### src/rtl/bmd_pkg.sv
// Shared definitions for the bmd scan scheduler slice.
// Contents: scheduler state enum, range-code width, default sizing constants.
package bmd_pkg;

  localparam int RANGE_W       = 3;
  localparam int DEF_N_CH      = 4;
  localparam int DEF_CH_W      = 2;
  localparam int DEF_ALARM_CNT = 3;
  localparam int DEF_CNT_W     = 4;

  typedef enum logic [1:0] {
    IDLE   = 2'd0,
    GRANT  = 2'd1,
    EVAL   = 2'd2,
    REPORT = 2'd3
  } state_t;

endpackage

### src/rtl/bmd.sv
// Combinational bmd classifier: maps a 3-bit bone-density range code to
// normal/abnormal flags.
// Ports:
//   bmdrange  in   RANGE_W  range code
//   normal    out  1        code is in a normal band
//   abnormal  out  1        code is in an abnormal band
// Codes 0 and 7 are invalid (both flags 0). Code 6 is a borderline band that
// raises both flags; downstream treats it as abnormal.
module bmd
  import bmd_pkg::*;
(
  input  logic [RANGE_W-1:0] bmdrange,
  output logic               normal,
  output logic               abnormal
);

  // band decode
  always_comb begin
    normal   = 1'b0;
    abnormal = 1'b0;
    case (bmdrange)
      3'd1, 3'd2: begin
        normal   = 1'b1;
        abnormal = 1'b0;
      end
      3'd3, 3'd4, 3'd5: begin
        normal   = 1'b0;
        abnormal = 1'b1;
      end
      3'd6: begin
        normal   = 1'b1;
        abnormal = 1'b1;
      end
      default: begin
        normal   = 1'b0;
        abnormal = 1'b0;
      end
    endcase
  end

endmodule

### src/rtl/rr_arbiter.sv
// Combinational round-robin pick: first set request at or above ptr, else the
// first set request below ptr (wrap-around). The caller owns the pointer.
// Ports:
//   req    in   N_CH  request vector
//   ptr    in   CH_W  highest-priority channel index
//   grant  out  CH_W  chosen channel (valid when found=1)
//   found  out  1     at least one request is set
module rr_arbiter #(
  parameter int N_CH = 4,
  parameter int CH_W = 2
) (
  input  logic [N_CH-1:0] req,
  input  logic [CH_W-1:0] ptr,
  output logic [CH_W-1:0] grant,
  output logic            found
);

  logic [CH_W-1:0] grant_hi_s;
  logic [CH_W-1:0] grant_lo_s;
  logic            found_hi_s;
  logic            found_lo_s;

  // scan downward so the lowest index in each half is the one that sticks
  always_comb begin
    grant_hi_s = {CH_W{1'b0}};
    grant_lo_s = {CH_W{1'b0}};
    found_hi_s = 1'b0;
    found_lo_s = 1'b0;
    for (int k = N_CH - 1; k >= 0; k--) begin
      grant_hi_s = (req[k] && (CH_W'(k) >= ptr)) ? CH_W'(k) : grant_hi_s;
      found_hi_s = found_hi_s | (req[k] && (CH_W'(k) >= ptr));
      grant_lo_s = (req[k] && (CH_W'(k) <  ptr)) ? CH_W'(k) : grant_lo_s;
      found_lo_s = found_lo_s | (req[k] && (CH_W'(k) <  ptr));
    end
    found = found_hi_s | found_lo_s;
    grant = found_hi_s ? grant_hi_s : grant_lo_s;
  end

endmodule

### src/rtl/bmd_scan_scheduler.sv
// Shares one bmd classifier between N_CH channels. Channels are granted
// round-robin; each scan takes 4 cycles (IDLE->GRANT->EVAL->REPORT) and ends
// with a one-cycle result strobe. Per-channel abnormal streaks drive a sticky
// alarm.
// Ports:
//   clk, rst      clock, synchronous active-high reset
//   req           per-channel scan request (held until ack)
//   range_flat    channel k code at [3k+2:3k]
//   ack           one-hot accept pulse
//   busy          scheduler not in IDLE
//   res_valid     result strobe; res_ch/res_normal/res_abnormal qualify with it
//   clear_alarm   per-channel alarm clear (level)
//   alarm         sticky per-channel alarm
module bmd_scan_scheduler
  import bmd_pkg::*;
#(
  parameter int N_CH      = DEF_N_CH,
  parameter int CH_W      = DEF_CH_W,
  parameter int ALARM_CNT = DEF_ALARM_CNT,
  parameter int CNT_W     = DEF_CNT_W
) (
  input  logic                    clk,
  input  logic                    rst,
  input  logic [N_CH-1:0]         req,
  input  logic [RANGE_W*N_CH-1:0] range_flat,
  output logic [N_CH-1:0]         ack,
  output logic                    busy,
  output logic                    res_valid,
  output logic [CH_W-1:0]         res_ch,
  output logic                    res_normal,
  output logic                    res_abnormal,
  input  logic [N_CH-1:0]         clear_alarm,
  output logic [N_CH-1:0]         alarm
);

  localparam logic [CNT_W-1:0] CNT_MAX = {CNT_W{1'b1}};

  state_t               state_r;
  logic [CH_W-1:0]      rr_ptr_r;
  logic [CH_W-1:0]      ch_r;
  logic [RANGE_W-1:0]   code_r;
  logic                 norm_r;
  logic                 abn_r;

  logic [CH_W-1:0]      grant_s;
  logic                 found_s;
  logic [RANGE_W-1:0]   sel_code_s;
  logic [N_CH-1:0]      onehot_s;
  logic [CH_W-1:0]      ptr_next_s;
  logic                 norm_s;
  logic                 abn_s;
  logic                 eval_s;

  rr_arbiter #(
    .N_CH (N_CH),
    .CH_W (CH_W)
  ) u_arb (
    .req   (req),
    .ptr   (rr_ptr_r),
    .grant (grant_s),
    .found (found_s)
  );

  // classifier only ever sees the captured code, never the live inputs
  bmd u_bmd (
    .bmdrange (code_r),
    .normal   (norm_s),
    .abnormal (abn_s)
  );

  // winner's code, one-hot ack and the pointer slot after the winner
  always_comb begin
    sel_code_s = {RANGE_W{1'b0}};
    onehot_s   = {N_CH{1'b0}};
    for (int k = 0; k < N_CH; k++) begin
      sel_code_s  = (grant_s == CH_W'(k)) ? range_flat[k*RANGE_W +: RANGE_W] : sel_code_s;
      onehot_s[k] = found_s && (grant_s == CH_W'(k));
    end
    ptr_next_s = (grant_s == CH_W'(N_CH - 1)) ? {CH_W{1'b0}} : grant_s + 1'b1;
  end

  assign eval_s = (state_r == EVAL);

  // scan FSM with registered handshake and result outputs
  always_ff @(posedge clk) begin
    if (rst) begin
      state_r      <= IDLE;
      rr_ptr_r     <= {CH_W{1'b0}};
      ch_r         <= {CH_W{1'b0}};
      code_r       <= {RANGE_W{1'b0}};
      norm_r       <= 1'b0;
      abn_r        <= 1'b0;
      ack          <= {N_CH{1'b0}};
      busy         <= 1'b0;
      res_valid    <= 1'b0;
      res_ch       <= {CH_W{1'b0}};
      res_normal   <= 1'b0;
      res_abnormal <= 1'b0;
    end else begin
      ack       <= {N_CH{1'b0}};
      res_valid <= 1'b0;
      case (state_r)
        IDLE: begin
          if (found_s) begin
            ack      <= onehot_s;
            code_r   <= sel_code_s;
            ch_r     <= grant_s;
            rr_ptr_r <= ptr_next_s;
            busy     <= 1'b1;
            state_r  <= GRANT;
          end else begin
            busy     <= 1'b0;
            state_r  <= IDLE;
          end
        end
        GRANT: begin
          norm_r  <= norm_s;
          abn_r   <= abn_s;
          busy    <= 1'b1;
          state_r <= EVAL;
        end
        EVAL: begin
          busy    <= 1'b1;
          state_r <= REPORT;
        end
        REPORT: begin
          res_valid    <= 1'b1;
          res_ch       <= ch_r;
          res_normal   <= norm_r;
          res_abnormal <= abn_r;
          busy         <= 1'b0;
          state_r      <= IDLE;
        end
        default: begin
          busy    <= 1'b0;
          state_r <= IDLE;
        end
      endcase
    end
  end

  for (genvar k = 0; k < N_CH; k++) begin : g_ch
    logic [CNT_W-1:0] streak_r;
    logic [CNT_W-1:0] streak_nxt_s;
    logic             hit_s;
    logic             set_s;
    logic             alarm_r;

    // streak update for this channel; a borderline code (both flags) counts as abnormal
    always_comb begin
      hit_s = eval_s && (ch_r == CH_W'(k));
      if (hit_s && abn_r) begin
        streak_nxt_s = (streak_r == CNT_MAX) ? streak_r : streak_r + 1'b1;
      end else if (hit_s && norm_r) begin
        streak_nxt_s = {CNT_W{1'b0}};
      end else begin
        streak_nxt_s = streak_r;
      end
      set_s = hit_s && abn_r && (streak_nxt_s >= CNT_W'(ALARM_CNT));
    end

    // streak register and sticky alarm; a set on the same edge beats a clear
    always_ff @(posedge clk) begin
      if (rst) begin
        streak_r <= {CNT_W{1'b0}};
        alarm_r  <= 1'b0;
      end else begin
        streak_r <= streak_nxt_s;
        if (set_s) begin
          alarm_r <= 1'b1;
        end else if (clear_alarm[k]) begin
          alarm_r <= 1'b0;
        end else begin
          alarm_r <= alarm_r;
        end
      end
    end

    assign alarm[k] = alarm_r;
  end

endmodule

### config.mk
export PLATFORM = asap7
export DESIGN_NAME = bmd_scan_scheduler
export DESIGN_NICKNAME = d
export VERILOG_FILES = /design/src/rtl/bmd_pkg.sv /design/src/rtl/bmd.sv /design/src/rtl/rr_arbiter.sv /design/src/rtl/bmd_scan_scheduler.sv
export SDC_FILE = /design/constraint.sdc
export NUM_CORES = 1
export LEC_CHECK = 0
export ABC_CLOCK_PERIOD_IN_PS = 890
export BUFFER_PORTS_ARGS = -buffer_cell BUFx2_ASAP7_75t_R
export CORE_MARGIN = 1.2
export CORE_UTILIZATION = 40
export CORNER = WC
export DETAILED_ROUTE_END_ITERATION = 8
export GPL_TIMING_DRIVEN = 0
export SETUP_SLACK_MARGIN = 20.0
export SYNTH_ARGS = -nofsm -noshare
export SYNTH_HDL_FRONTEND = slang
export SYNTH_SLANG_ARGS = --single-unit
export TNS_END_PERCENT = 100
### constraint.sdc
# times in ps, capacitances in fF
create_clock -name clk -period 890 [get_ports clk]
set_clock_uncertainty 10 [all_clocks]
set_input_delay 178 -clock clk [delete_from_list [all_inputs] [get_ports clk]]
set_output_delay 178 -clock clk [all_outputs]
set_load 5 [all_outputs]
==> results.sh, run 1 <==
export IMPL_fin_util_pct=47.1
export IMPL_slew_viol_final=0
export IMPL_dp_hpwl_um=465
export IMPL_tightest_slew_ps=110
export IMPL_fp_dieH_um=11.7
export IMPL_start_util_pct=40.9
export IMPL_htreeDepth=2
export IMPL_setup_slack_ps=418
export IMPL_cts_setup_buffers=0
export IMPL_setup_viol=0
export IMPL_min_period_ps=472
export IMPL_rsz0062_at_grt="false"
export IMPL_place_area_um2=39.4
export IMPL_io_pins=36
export IMPL_ctsRootBufferMaster="BUFx2"
export IMPL_wl_um=620
export IMPL_ys_warn_count=1
export IMPL_grt_usage_pct=5.67
export IMPL_fin_area_um2=40.2
export IMPL_crit_end="code_r[2]$_SDFFE_PP0P_"
export IMPL_p_per_area_nw_per_um2=2440
export IMPL_avgSynthCellArea_um2=0.118
export IMPL_cts_buffers=5
export IMPL_clkTransAtPathRegs_ps=58
export IMPL_fin_setup_tns_ps=0
export IMPL_hold_violations=0
export IMPL_cp_num_buf_inv=2
export IMPL_die_w_um=11.7
export IMPL_crit_arrival_ps=543
export IMPL_synthArstFlopShare_pct=0
export IMPL_io_buffers=35
export IMPL_reg2reg_depth=6
export IMPL_gp_congestion=0.543
export IMPL_crit_path_end_kind="flop"
export IMPL_grt_pass1_vias=2421
export IMPL_cts_tree="done"
export IMPL_firstDrtPassIters=4
export IMPL_areaGrowthSynthToFinish_pct=15.3
export IMPL_dieArea_um2=138
export IMPL_yosysUniqueCellTypes=31
export IMPL_syn_nets=317
export IMPL_worst_setup_path_start_kind="input pin"
export IMPL_final_nets=359
export IMPL_required_ps=961
export IMPL_rows=34
export IMPL_r2r_start="state_r[0]$_SDFF_PP0_"
export IMPL_cap_violations=0
export IMPL_postCtsHoldBufs=0
export IMPL_clkLatencyLatePin_ps=81
export IMPL_ir_drop_v=0.000623
export IMPL_cp_slowest_cell="OR3x2"
export IMPL_yosysSeqAreaShare_pct=34.3
export IMPL_total_power_uw=97.9
export IMPL_cts_path_max_buffers=2
export IMPL_leakagePower_nw=515
export IMPL_fmax_mhz=2120
export IMPL_path_common_cell="AND3x1"
export IMPL_cts_sinks=41
export IMPL_core_um2=85.3
export IMPL_grt_remaining_overflow=0
export IMPL_antenna_left=0
export IMPL_drc=0
export IMPL_num_fill_cells=478
export IMPL_critPathTopFamily="simple AND/OR/NAND/NOR gates"
export IMPL_period_share_pct=53.0
export IMPL_reg2reg_to="g_ch[3].alarm_r$_SDFFE_PP0P_"
export IMPL_hold_class="flop to flop"
export IMPL_crit_type="input pin to flop"
export IMPL_diodes=0
export IMPL_layout_drive_gt1_share_pct=38.8
export IMPL_grt_pass1_wl_mm=1.03
export IMPL_wl_per_cell_um=1.53
export IMPL_r2r_slack_ps=418
export IMPL_status="finished, final reports clean"
export IMPL_relSlewSlack_pct=65.8
export IMPL_syn_area_um2=34.8
export IMPL_crit_fanout=7
export IMPL_cpPeakStageDelay_ps=70
export IMPL_netlist_instances=295
export IMPL_cp_cell_sequence="BUFx2, AND3x1, AO221x1, OR3x2, AND3x1, OR4x1, OA211x2, BUFx6f"
export IMPL_num_vias=2539
export IMPL_cts_resized=0
export IMPL_crit_path_start="req[0]"
export IMPL_dpl_worst_slack_ps=328
export IMPL_yosys_most_used_dff="DFFHQNx1"
export IMPL_grt_max_degree=13
export IMPL_drt_first_iter_violations=66
export IMPL_viasPerCell=6.25
export IMPL_crit_cells=8
export IMPL_synth_seq_cells=41
-- routing by layer --
metal	GRT usage (%)	vias up	wire length, um
M1	-	1084	-
M2	13.3	1317	269
M3	10.6	108	285
M4	1.90	30	38
M5	1.90	0	27
M6	0	0	0
M7	0	-	0
-- kinds of logic (layout without fill, tap and decap cells) --
kind of cell              after synthesis  in the layout  synth area share (%)
xor gates and xnor gates                2              2                 0.921
AOI/OAI and AO/OA                      73             73                  24.8
DFF                                    41             41                  34.3
and+or+nand+nor                       100            100                  26.9
buffers and inverters                  79            122                  13.1
-- stage by stage --
| stage | hold slack [ps] | cells |
|---|---|---|
| after CTS | 92.4 | 406 |
| after detailed placement | 93.2 | 398 |
| final | 92.0 | 406 |
| after floorplan | 89.5 | 295 |
| after global placement | 92.5 | 398 |
| after global routing | 94.5 | 406 |
-- power by group --
part / switching, mW / total [mW] / internal [mW]
sequential: 0.00185 / 0.0479 / 0.0459
clock: 0.0141 / 0.0255 / 0.0114
combinational: 0.0121 / 0.0245 / 0.0120
total: 0.0281 / 0.0979 / 0.0693
-- tightest hold or removal path, stage by stage, from the launching register on --
cell and delay, ps:
DFFHQNx1 89, OAI22x1 17, AND2x2 27
-- layout by cell type (no fill, tap or decap) --
cell type	instances
AOI211x1	1
BUFx6f	4
AO32x1	1
INVx1	52
BUFx4f	2
AOI22x1	2
OA31x2	3
OA211x2	16
OAI22x1	4
AO221x1	4
NAND2x1	15
NAND3x2	1
OA21x2	18
OR5x1	1
AND5x1	5
OR4x1	9
AO22x1	2
OA22x2	2
DFFHQNx1	41
OR3x1	19
AO21x1	15
OR3x2	1
OR2x2	7
AND3x1	12
NOR2x1	13
AOI21x1	4
BUFx2	61
AND2x2	11
XNOR2x2	2
BUFx3	2
BUFx10	1
AOI221x1	1
AND4x1	6
-- how the worst min path moves through the flow --
| stage | slack (ps) | from | cells past startpoint | endpoint |
|---|---|---|---|---|
| final | 92 | g_ch[0].alarm_r$_SDFFE_PP0P_ | 2 | g_ch[0].alarm_r$_SDFFE_PP0P_ |
| after global routing | 95 | g_ch[0].alarm_r$_SDFFE_PP0P_ | 2 | g_ch[0].alarm_r$_SDFFE_PP0P_ |
| after CTS | 92 | g_ch[0].alarm_r$_SDFFE_PP0P_ | 2 | g_ch[0].alarm_r$_SDFFE_PP0P_ |
| after detailed placement | 93 | g_ch[0].alarm_r$_SDFFE_PP0P_ | 2 | g_ch[0].alarm_r$_SDFFE_PP0P_ |
| after global placement | 93 | g_ch[1].alarm_r$_SDFFE_PP0P_ | 2 | g_ch[1].alarm_r$_SDFFE_PP0P_ |
| after floorplan | 89 | g_ch[0].alarm_r$_SDFFE_PP0P_ | 2 | g_ch[0].alarm_r$_SDFFE_PP0P_ |
-- flip-flops by register name (all words and copies together), names as in the netlist --
name / cells
g_ch.streak_r: 16
ack: 4
g_ch.alarm_r: 4
code_r: 3
ch_r: 2
res_ch: 2
rr_ptr_r: 2
state_r: 2
abn_r: 1
busy: 1
norm_r: 1
res_abnormal: 1
res_normal: 1
res_valid: 1
-- layout make-up --
| cell class | count | area [um^2] | area share [%] |
|---|---|---|---|
| multi-input combinational | 175 | 18.3 | 45.6 |
| sequential | 41 | 12.0 | 29.8 |
| timing repair buffer | 35 | 2.55 | 6.35 |
| buffer | 27 | 2.29 | 5.70 |
| inverter | 52 | 2.27 | 5.66 |
| tap | 68 | 1.98 | 4.93 |
| clock buffer | 8 | 0.802 | 2.00 |
-- cells in the mapped netlist, types with 2 or more instances --
library cell,count,area [um^2]
AND2x2,11,0.962
AND3x1,12,1.05
AND4x1,6,0.612
AND5x1,5,0.583
AO21x1,15,1.31
AO221x1,4,0.583
AO22x1,2,0.262
AOI21x1,4,0.467
AOI22x1,2,0.292
BUFx2,21,1.53
BUFx3,2,0.175
BUFx6f,4,0.583
DFFHQNx1,41,12.0
INVx1,52,2.27
NAND2x1,15,1.31
NOR2x1,13,1.14
OA211x2,16,1.87
OA21x2,18,1.84
OA22x2,2,0.292
OA31x2,3,0.656
OAI22x1,4,0.583
OR2x2,7,0.612
OR3x1,19,1.66
OR4x1,9,0.919
XNOR2x2,2,0.321
No activity file was read; power rests on OpenSTA's default activity.
==> run 2, diff against run 1 <==
Settings changed: ABC_CLOCK_PERIOD_IN_PS 890 to 430.
Clock period 890 ps to 430 ps, I/O delays scaled along.
==> results.sh, run 2 (synthesis gave the netlist of run 1 again) <==
export IMPL_dp_hpwl_um=469
export IMPL_setup_slack_ps=0.691
export IMPL_htreeDepth=2
export IMPL_rsz0062_at_grt="true"
export IMPL_ctsRootBufferMaster="BUFx2"
export IMPL_diodes=0
export IMPL_dieArea_um2=138
export IMPL_fin_setup_tns_ps=0
export IMPL_rows=34
export IMPL_drc=0
export IMPL_min_period_ps=429
export IMPL_clkLatencyLatePin_ps=82
export IMPL_ir_drop_v=0.00138
export IMPL_postCtsHoldBufs=0
export IMPL_dpl_worst_slack_ps=-36.0
export IMPL_wl_per_cell_um=1.54
export IMPL_io_buffers=35
export IMPL_firstDrtPassIters=2
export IMPL_final_cell_mix="BUFx2 (75), INVx1 (51), DFFHQNx1 (41), OR3x1 (19), OA21x2 (18)"
export IMPL_antenna_left=0
export IMPL_io_pins=36
export IMPL_drt_first_iter_violations=75
export IMPL_start_util_pct=40.9
export IMPL_required_ps=506
export IMPL_areaGrowthSynthToFinish_pct=21.1
export IMPL_cts_sinks=41
export IMPL_grt_pass1_wl_mm=1.06
export IMPL_grt_remaining_overflow=0
export IMPL_core_um2=85.3
export IMPL_die_w_um=11.7
export IMPL_num_vias=2634
export IMPL_grt_pass1_vias=2562
export IMPL_largest_register_ffs=16
export IMPL_leakagePower_nw=554
export IMPL_fp_dieH_um=11.7
export IMPL_crit_arrival_ps=505
export IMPL_top_regs="g_ch.streak_r x16, ack x4, g_ch.alarm_r x4"
export IMPL_gp_congestion=0.542
export IMPL_tightest_slew_ps=108
export IMPL_setup_viol=0
export IMPL_cts_tree="done"
export IMPL_cap_violations=0
export IMPL_cts_buffers=5
export IMPL_p_per_area_nw_per_um2=4890
export IMPL_hold_class="input pin to flop"
export IMPL_status="finished, final reports clean"
export IMPL_crit_fanout=8
export IMPL_grt_usage_pct=5.81
export IMPL_largest_register="g_ch.streak_r"
export IMPL_crit_path_end_kind="flop"
export IMPL_cts_path_max_buffers=2
export IMPL_layout_drive_gt1_share_pct=44.0
export IMPL_clkTransAtPathRegs_ps=60
export IMPL_total_power_uw=206
export IMPL_grt_max_degree=13
export IMPL_final_nets=378
export IMPL_relSlewSlack_pct=66.2
export IMPL_crit_type="flop to flop"
export IMPL_viasPerCell=6.20
export IMPL_period_share_pct=99.8
export IMPL_fmax_mhz=2330
export IMPL_wl_um=656
export IMPL_slew_viol_final=0
export IMPL_worst_setup_path_start_kind="flop"
export IMPL_final_common_cell="BUFx2"
export IMPL_hold_violations=0
-- run 2: changes by cell type in the layout (fill, tap and decap cells not counted), moves of 2 or more --
cell,change
AND4x1,-2
BUFx2,+14
BUFx3,+2
AO22x1,-2
AO22x2,+2
AND4x2,+2
BUFx6f,+3
-- run 2: final timing paths --
path,start,end,slack (ps),cells after the start
max,rr_ptr_r[1]$_SDFFE_PP0P_,code_r[2]$_SDFFE_PP0P_,0.7,7
min,clear_alarm[1],g_ch[1].alarm_r$_SDFFE_PP0P_,21,3
max reg2reg,rr_ptr_r[1]$_SDFFE_PP0P_,code_r[2]$_SDFFE_PP0P_,0.7,7
min reg2reg,g_ch[1].alarm_r$_SDFFE_PP0P_,g_ch[1].alarm_r$_SDFFE_PP0P_,93,2
-- run 2: timing repair --
action,4_1_cts,5_1_grt
gates resized for setup,10,7
setup endpoints to repair,12,10
pin swaps,18,11
setup buffers,10,12
-- run 2: area by class of cell --
cell class                 instances  area [um^2]
fill                             496         43.1
multi-input combinational        175         18.7
sequential                        41         12.0
timing repair buffer              57         4.26
inverter                          52         2.30
buffer                            24         2.22
tap                               68         1.98
clock buffer                       8        0.802
-- run 2: layer usage --
metal	wire length (um)	vias up	track usage, %
M4	38	26	1.73
M3	316	86	11.9
M2	276	1399	12.5
M1	-	1123	-
M7	0	-	0
M5	24	0	2.06
M6	0	0	0
-- run 2: power breakdown --
group,switching (mW),internal (mW),leakage (nW)
Sequential,0.00350,0.0951,107
Combinational,0.0270,0.0276,434
Clock,0.0291,0.0235,12.7
Total,0.0596,0.146,554
-- run 2: through the flow --
stage / instances / util (%) / instance area [um^2] / hold slack (ps)
2_1_floorplan: 295 / - / 34.9 / 86.1
3_3_place_gp: 398 / 46.2 / 39.4 / 92.4
3_5_place_dp: 398 / 46.2 / 39.4 / 93.0
4_1_cts: 413 / 48.0 / 41.0 / 18.1
5_1_grt: 425 / 49.5 / 42.2 / 13.6
6_report: 425 / 49.5 / 42.2 / 20.5
-- run 2: critical path, stage by stage (launching register included) --
cell	delay, ps
DFFHQNx1	118
AND2x2	48
AO21x1	38
AO221x1	53
BUFx6f	33
AND3x1	23
OR4x1	56
OA211x2	54
==> run 3, diff against run 2 <==
Settings changed: ABC_CLOCK_PERIOD_IN_PS 430 to 350.
Clock period 430 ps to 350 ps, I/O delays scaled along.
==> results.sh, run 3 (synthesis gave the netlist of run 1 again) <==
export IMPL_status="finished, violations left"
export IMPL_violations="setup timing"
export IMPL_antenna_left=0
export IMPL_clkLatencyLatePin_ps=80
export IMPL_min_period_ps=428
export IMPL_total_power_uw=251
export IMPL_gp_congestion=0.533
export IMPL_hold_class="input pin to flop"
export IMPL_ir_drop_v=0.00139
export IMPL_viasPerCell=6.20
export IMPL_final_cells=447
export IMPL_fin_area_um2=44.9
export IMPL_cap_violations=0
export IMPL_crit_type="flop to flop"
export IMPL_ctsRootBufferMaster="BUFx2"
export IMPL_cts_tree="done"
export IMPL_top_regs="g_ch.streak_r x16, ack x4, g_ch.alarm_r x4"
export IMPL_clockPowerShare_pct=20.7
export IMPL_dp_hpwl_um=462
export IMPL_wl_per_cell_um=1.51
export IMPL_place_inst=398
export IMPL_drt_first_iter_violations=86
export IMPL_slew_viol_final=0
export IMPL_final_common_cell="BUFx2"
export IMPL_largest_register="g_ch.streak_r"
export IMPL_num_fill_cells=495
export IMPL_areaGrowthSynthToFinish_pct=28.8
export IMPL_htreeDepth=2
export IMPL_combPwrFrac_pct=31.0
export IMPL_num_vias=2773
export IMPL_core_um2=85.3
export IMPL_die_w_um=11.7
export IMPL_dieArea_um2=138
export IMPL_min_from="clear_alarm[1]"
export IMPL_critPathTopFamily="simple AND/OR/NAND/NOR gates"
export IMPL_setup_viol=31
export IMPL_hold_violations=0
export IMPL_relSlewSlack_pct=69.1
export IMPL_cts_path_max_buffers=2
export IMPL_io_pins=36
export IMPL_grt_max_degree=12
export IMPL_grt_pass1_vias=2610
export IMPL_final_cell_mix="BUFx2 (77), INVx1 (51), DFFHQNx1 (41), OR3x1 (18), OA21x2 (18)"
export IMPL_grt_pass1_wl_mm=1.09
export IMPL_crit_path_end_kind="flop"
export IMPL_rsz0062_at_grt="true"
export IMPL_dpl_worst_slack_ps=-115
export IMPL_rows=34
export IMPL_start_util_pct=40.9
export IMPL_cp_slowest_cell="DFFHQNx1"
export IMPL_required_ps=426
export IMPL_wl_um=676
export IMPL_period_share_pct=122
export IMPL_switching_share_pct=29.9
export IMPL_p_per_area_nw_per_um2=5590
export IMPL_hold_slack_ps=7.21
export IMPL_crit_arrival_ps=504
export IMPL_r2r_start="rr_ptr_r[1]$_SDFFE_PP0P_"
export IMPL_fp_dieH_um=11.7
export IMPL_worst_setup_path_start_kind="flop"
export IMPL_cp_cell_sequence="BUFx3, AO221x1, OR3x2, AND3x1, OR4x1, OA211x2"
export IMPL_drc=0
export IMPL_crit_fanout=6
export IMPL_fmax_mhz=2330
export IMPL_power_net_switching_uw=75.0
export IMPL_grt_remaining_overflow=0
export IMPL_cpPeakStageDelay_ps=115
export IMPL_cts_buffers=5
export IMPL_multi_input_area_um2=19.1
export IMPL_grt_usage_pct=5.92
export IMPL_crit_path_start="rr_ptr_r[1]$_SDFFE_PP0P_"
export IMPL_regArea_um2=12.0
export IMPL_final_nets=401
export IMPL_setup_slack_ps=-78.4
export IMPL_firstDrtPassIters=4
export IMPL_cts_sinks=41
export IMPL_tightest_slew_ps=98.8
export IMPL_leakagePower_nw=622
export IMPL_internal_power_uw=175
export IMPL_largest_register_ffs=16
export IMPL_sequentialPowerShare_pct=48.3
export IMPL_cp_num_buf_inv=1
export IMPL_io_buffers=35
export IMPL_diodes=0
export IMPL_place_area_um2=39.8
export IMPL_layout_drive_gt1_share_pct=48.0
export IMPL_clkTransAtPathRegs_ps=57
-- run 3: path summary, 6_finish.rpt --
path,endpoint,slack (ps),depth (start not counted)
setup / recovery,code_r[1]$_SDFFE_PP0P_,-78,6
hold / removal,g_ch[1].alarm_r$_SDFFE_PP0P_,7,3
setup reg to reg,code_r[1]$_SDFFE_PP0P_,-78,6
hold reg to reg,g_ch[2].alarm_r$_SDFFE_PP0P_,103,2
-- run 3: per-layer routing --
layer,vias to the layer above,GRT usage [%],wire (um)
M1,1169,-,-
M2,1473,13.2,287
M3,102,11.6,319
M4,29,1.81,37
M5,0,2.21,32
M6,0,0,0
M7,-,0,0
-- run 3: power by group through the flow --
stage / combinational (mW) / sequential, mW / clock, mW
2_1_floorplan: 0.0529 / 0.126 / 0
3_3_place_gp: 0.0633 / 0.127 / 0
3_5_place_dp: 0.0635 / 0.127 / 0
4_1_cts: 0.0727 / 0.121 / 0.0531
5_1_grt: 0.0813 / 0.122 / 0.0570
6_report: 0.0777 / 0.121 / 0.0519
-- run 3: worst reg2reg max path, stage by stage (launching register included) --
cell and delay (ps):
DFFHQNx1 115, BUFx3 45, AO221x1 58, OR3x2 67
AND3x1 31, OR4x1 55, OA211x2 54
-- run 3: timing repair --
| item | CTS | global route |
|---|---|---|
| setup buffers | 38 | 8 |
| setup endpoints to repair | 41 | 39 |
| pin swaps | 31 | 20 |
| hold buffers | 0 | 1 |
| hold endpoints to repair | 0 | 1 |
| resized for setup | 32 | 15 |
| cloned | 1 | 0 |
-- run 3: layout make-up --
cell class              instances  area share [%]
multi-input cells             176            42.5
flip-flops and latches         41            26.6
repair buffers                 81            15.2
inverters                      52            5.20
plain buffers                  22            4.77
well taps                      68            4.42
clock buffers                   7            1.23
-- run 3: stage by stage --
stage          utilization [%]  setup TNS, ps
2_1_floorplan                -           -799
3_3_place_gp              46.6          -1400
6_report                  52.7          -1047
3_5_place_dp              46.6          -1420
5_1_grt                   52.7          -1358
4_1_cts                   51.7          -1069
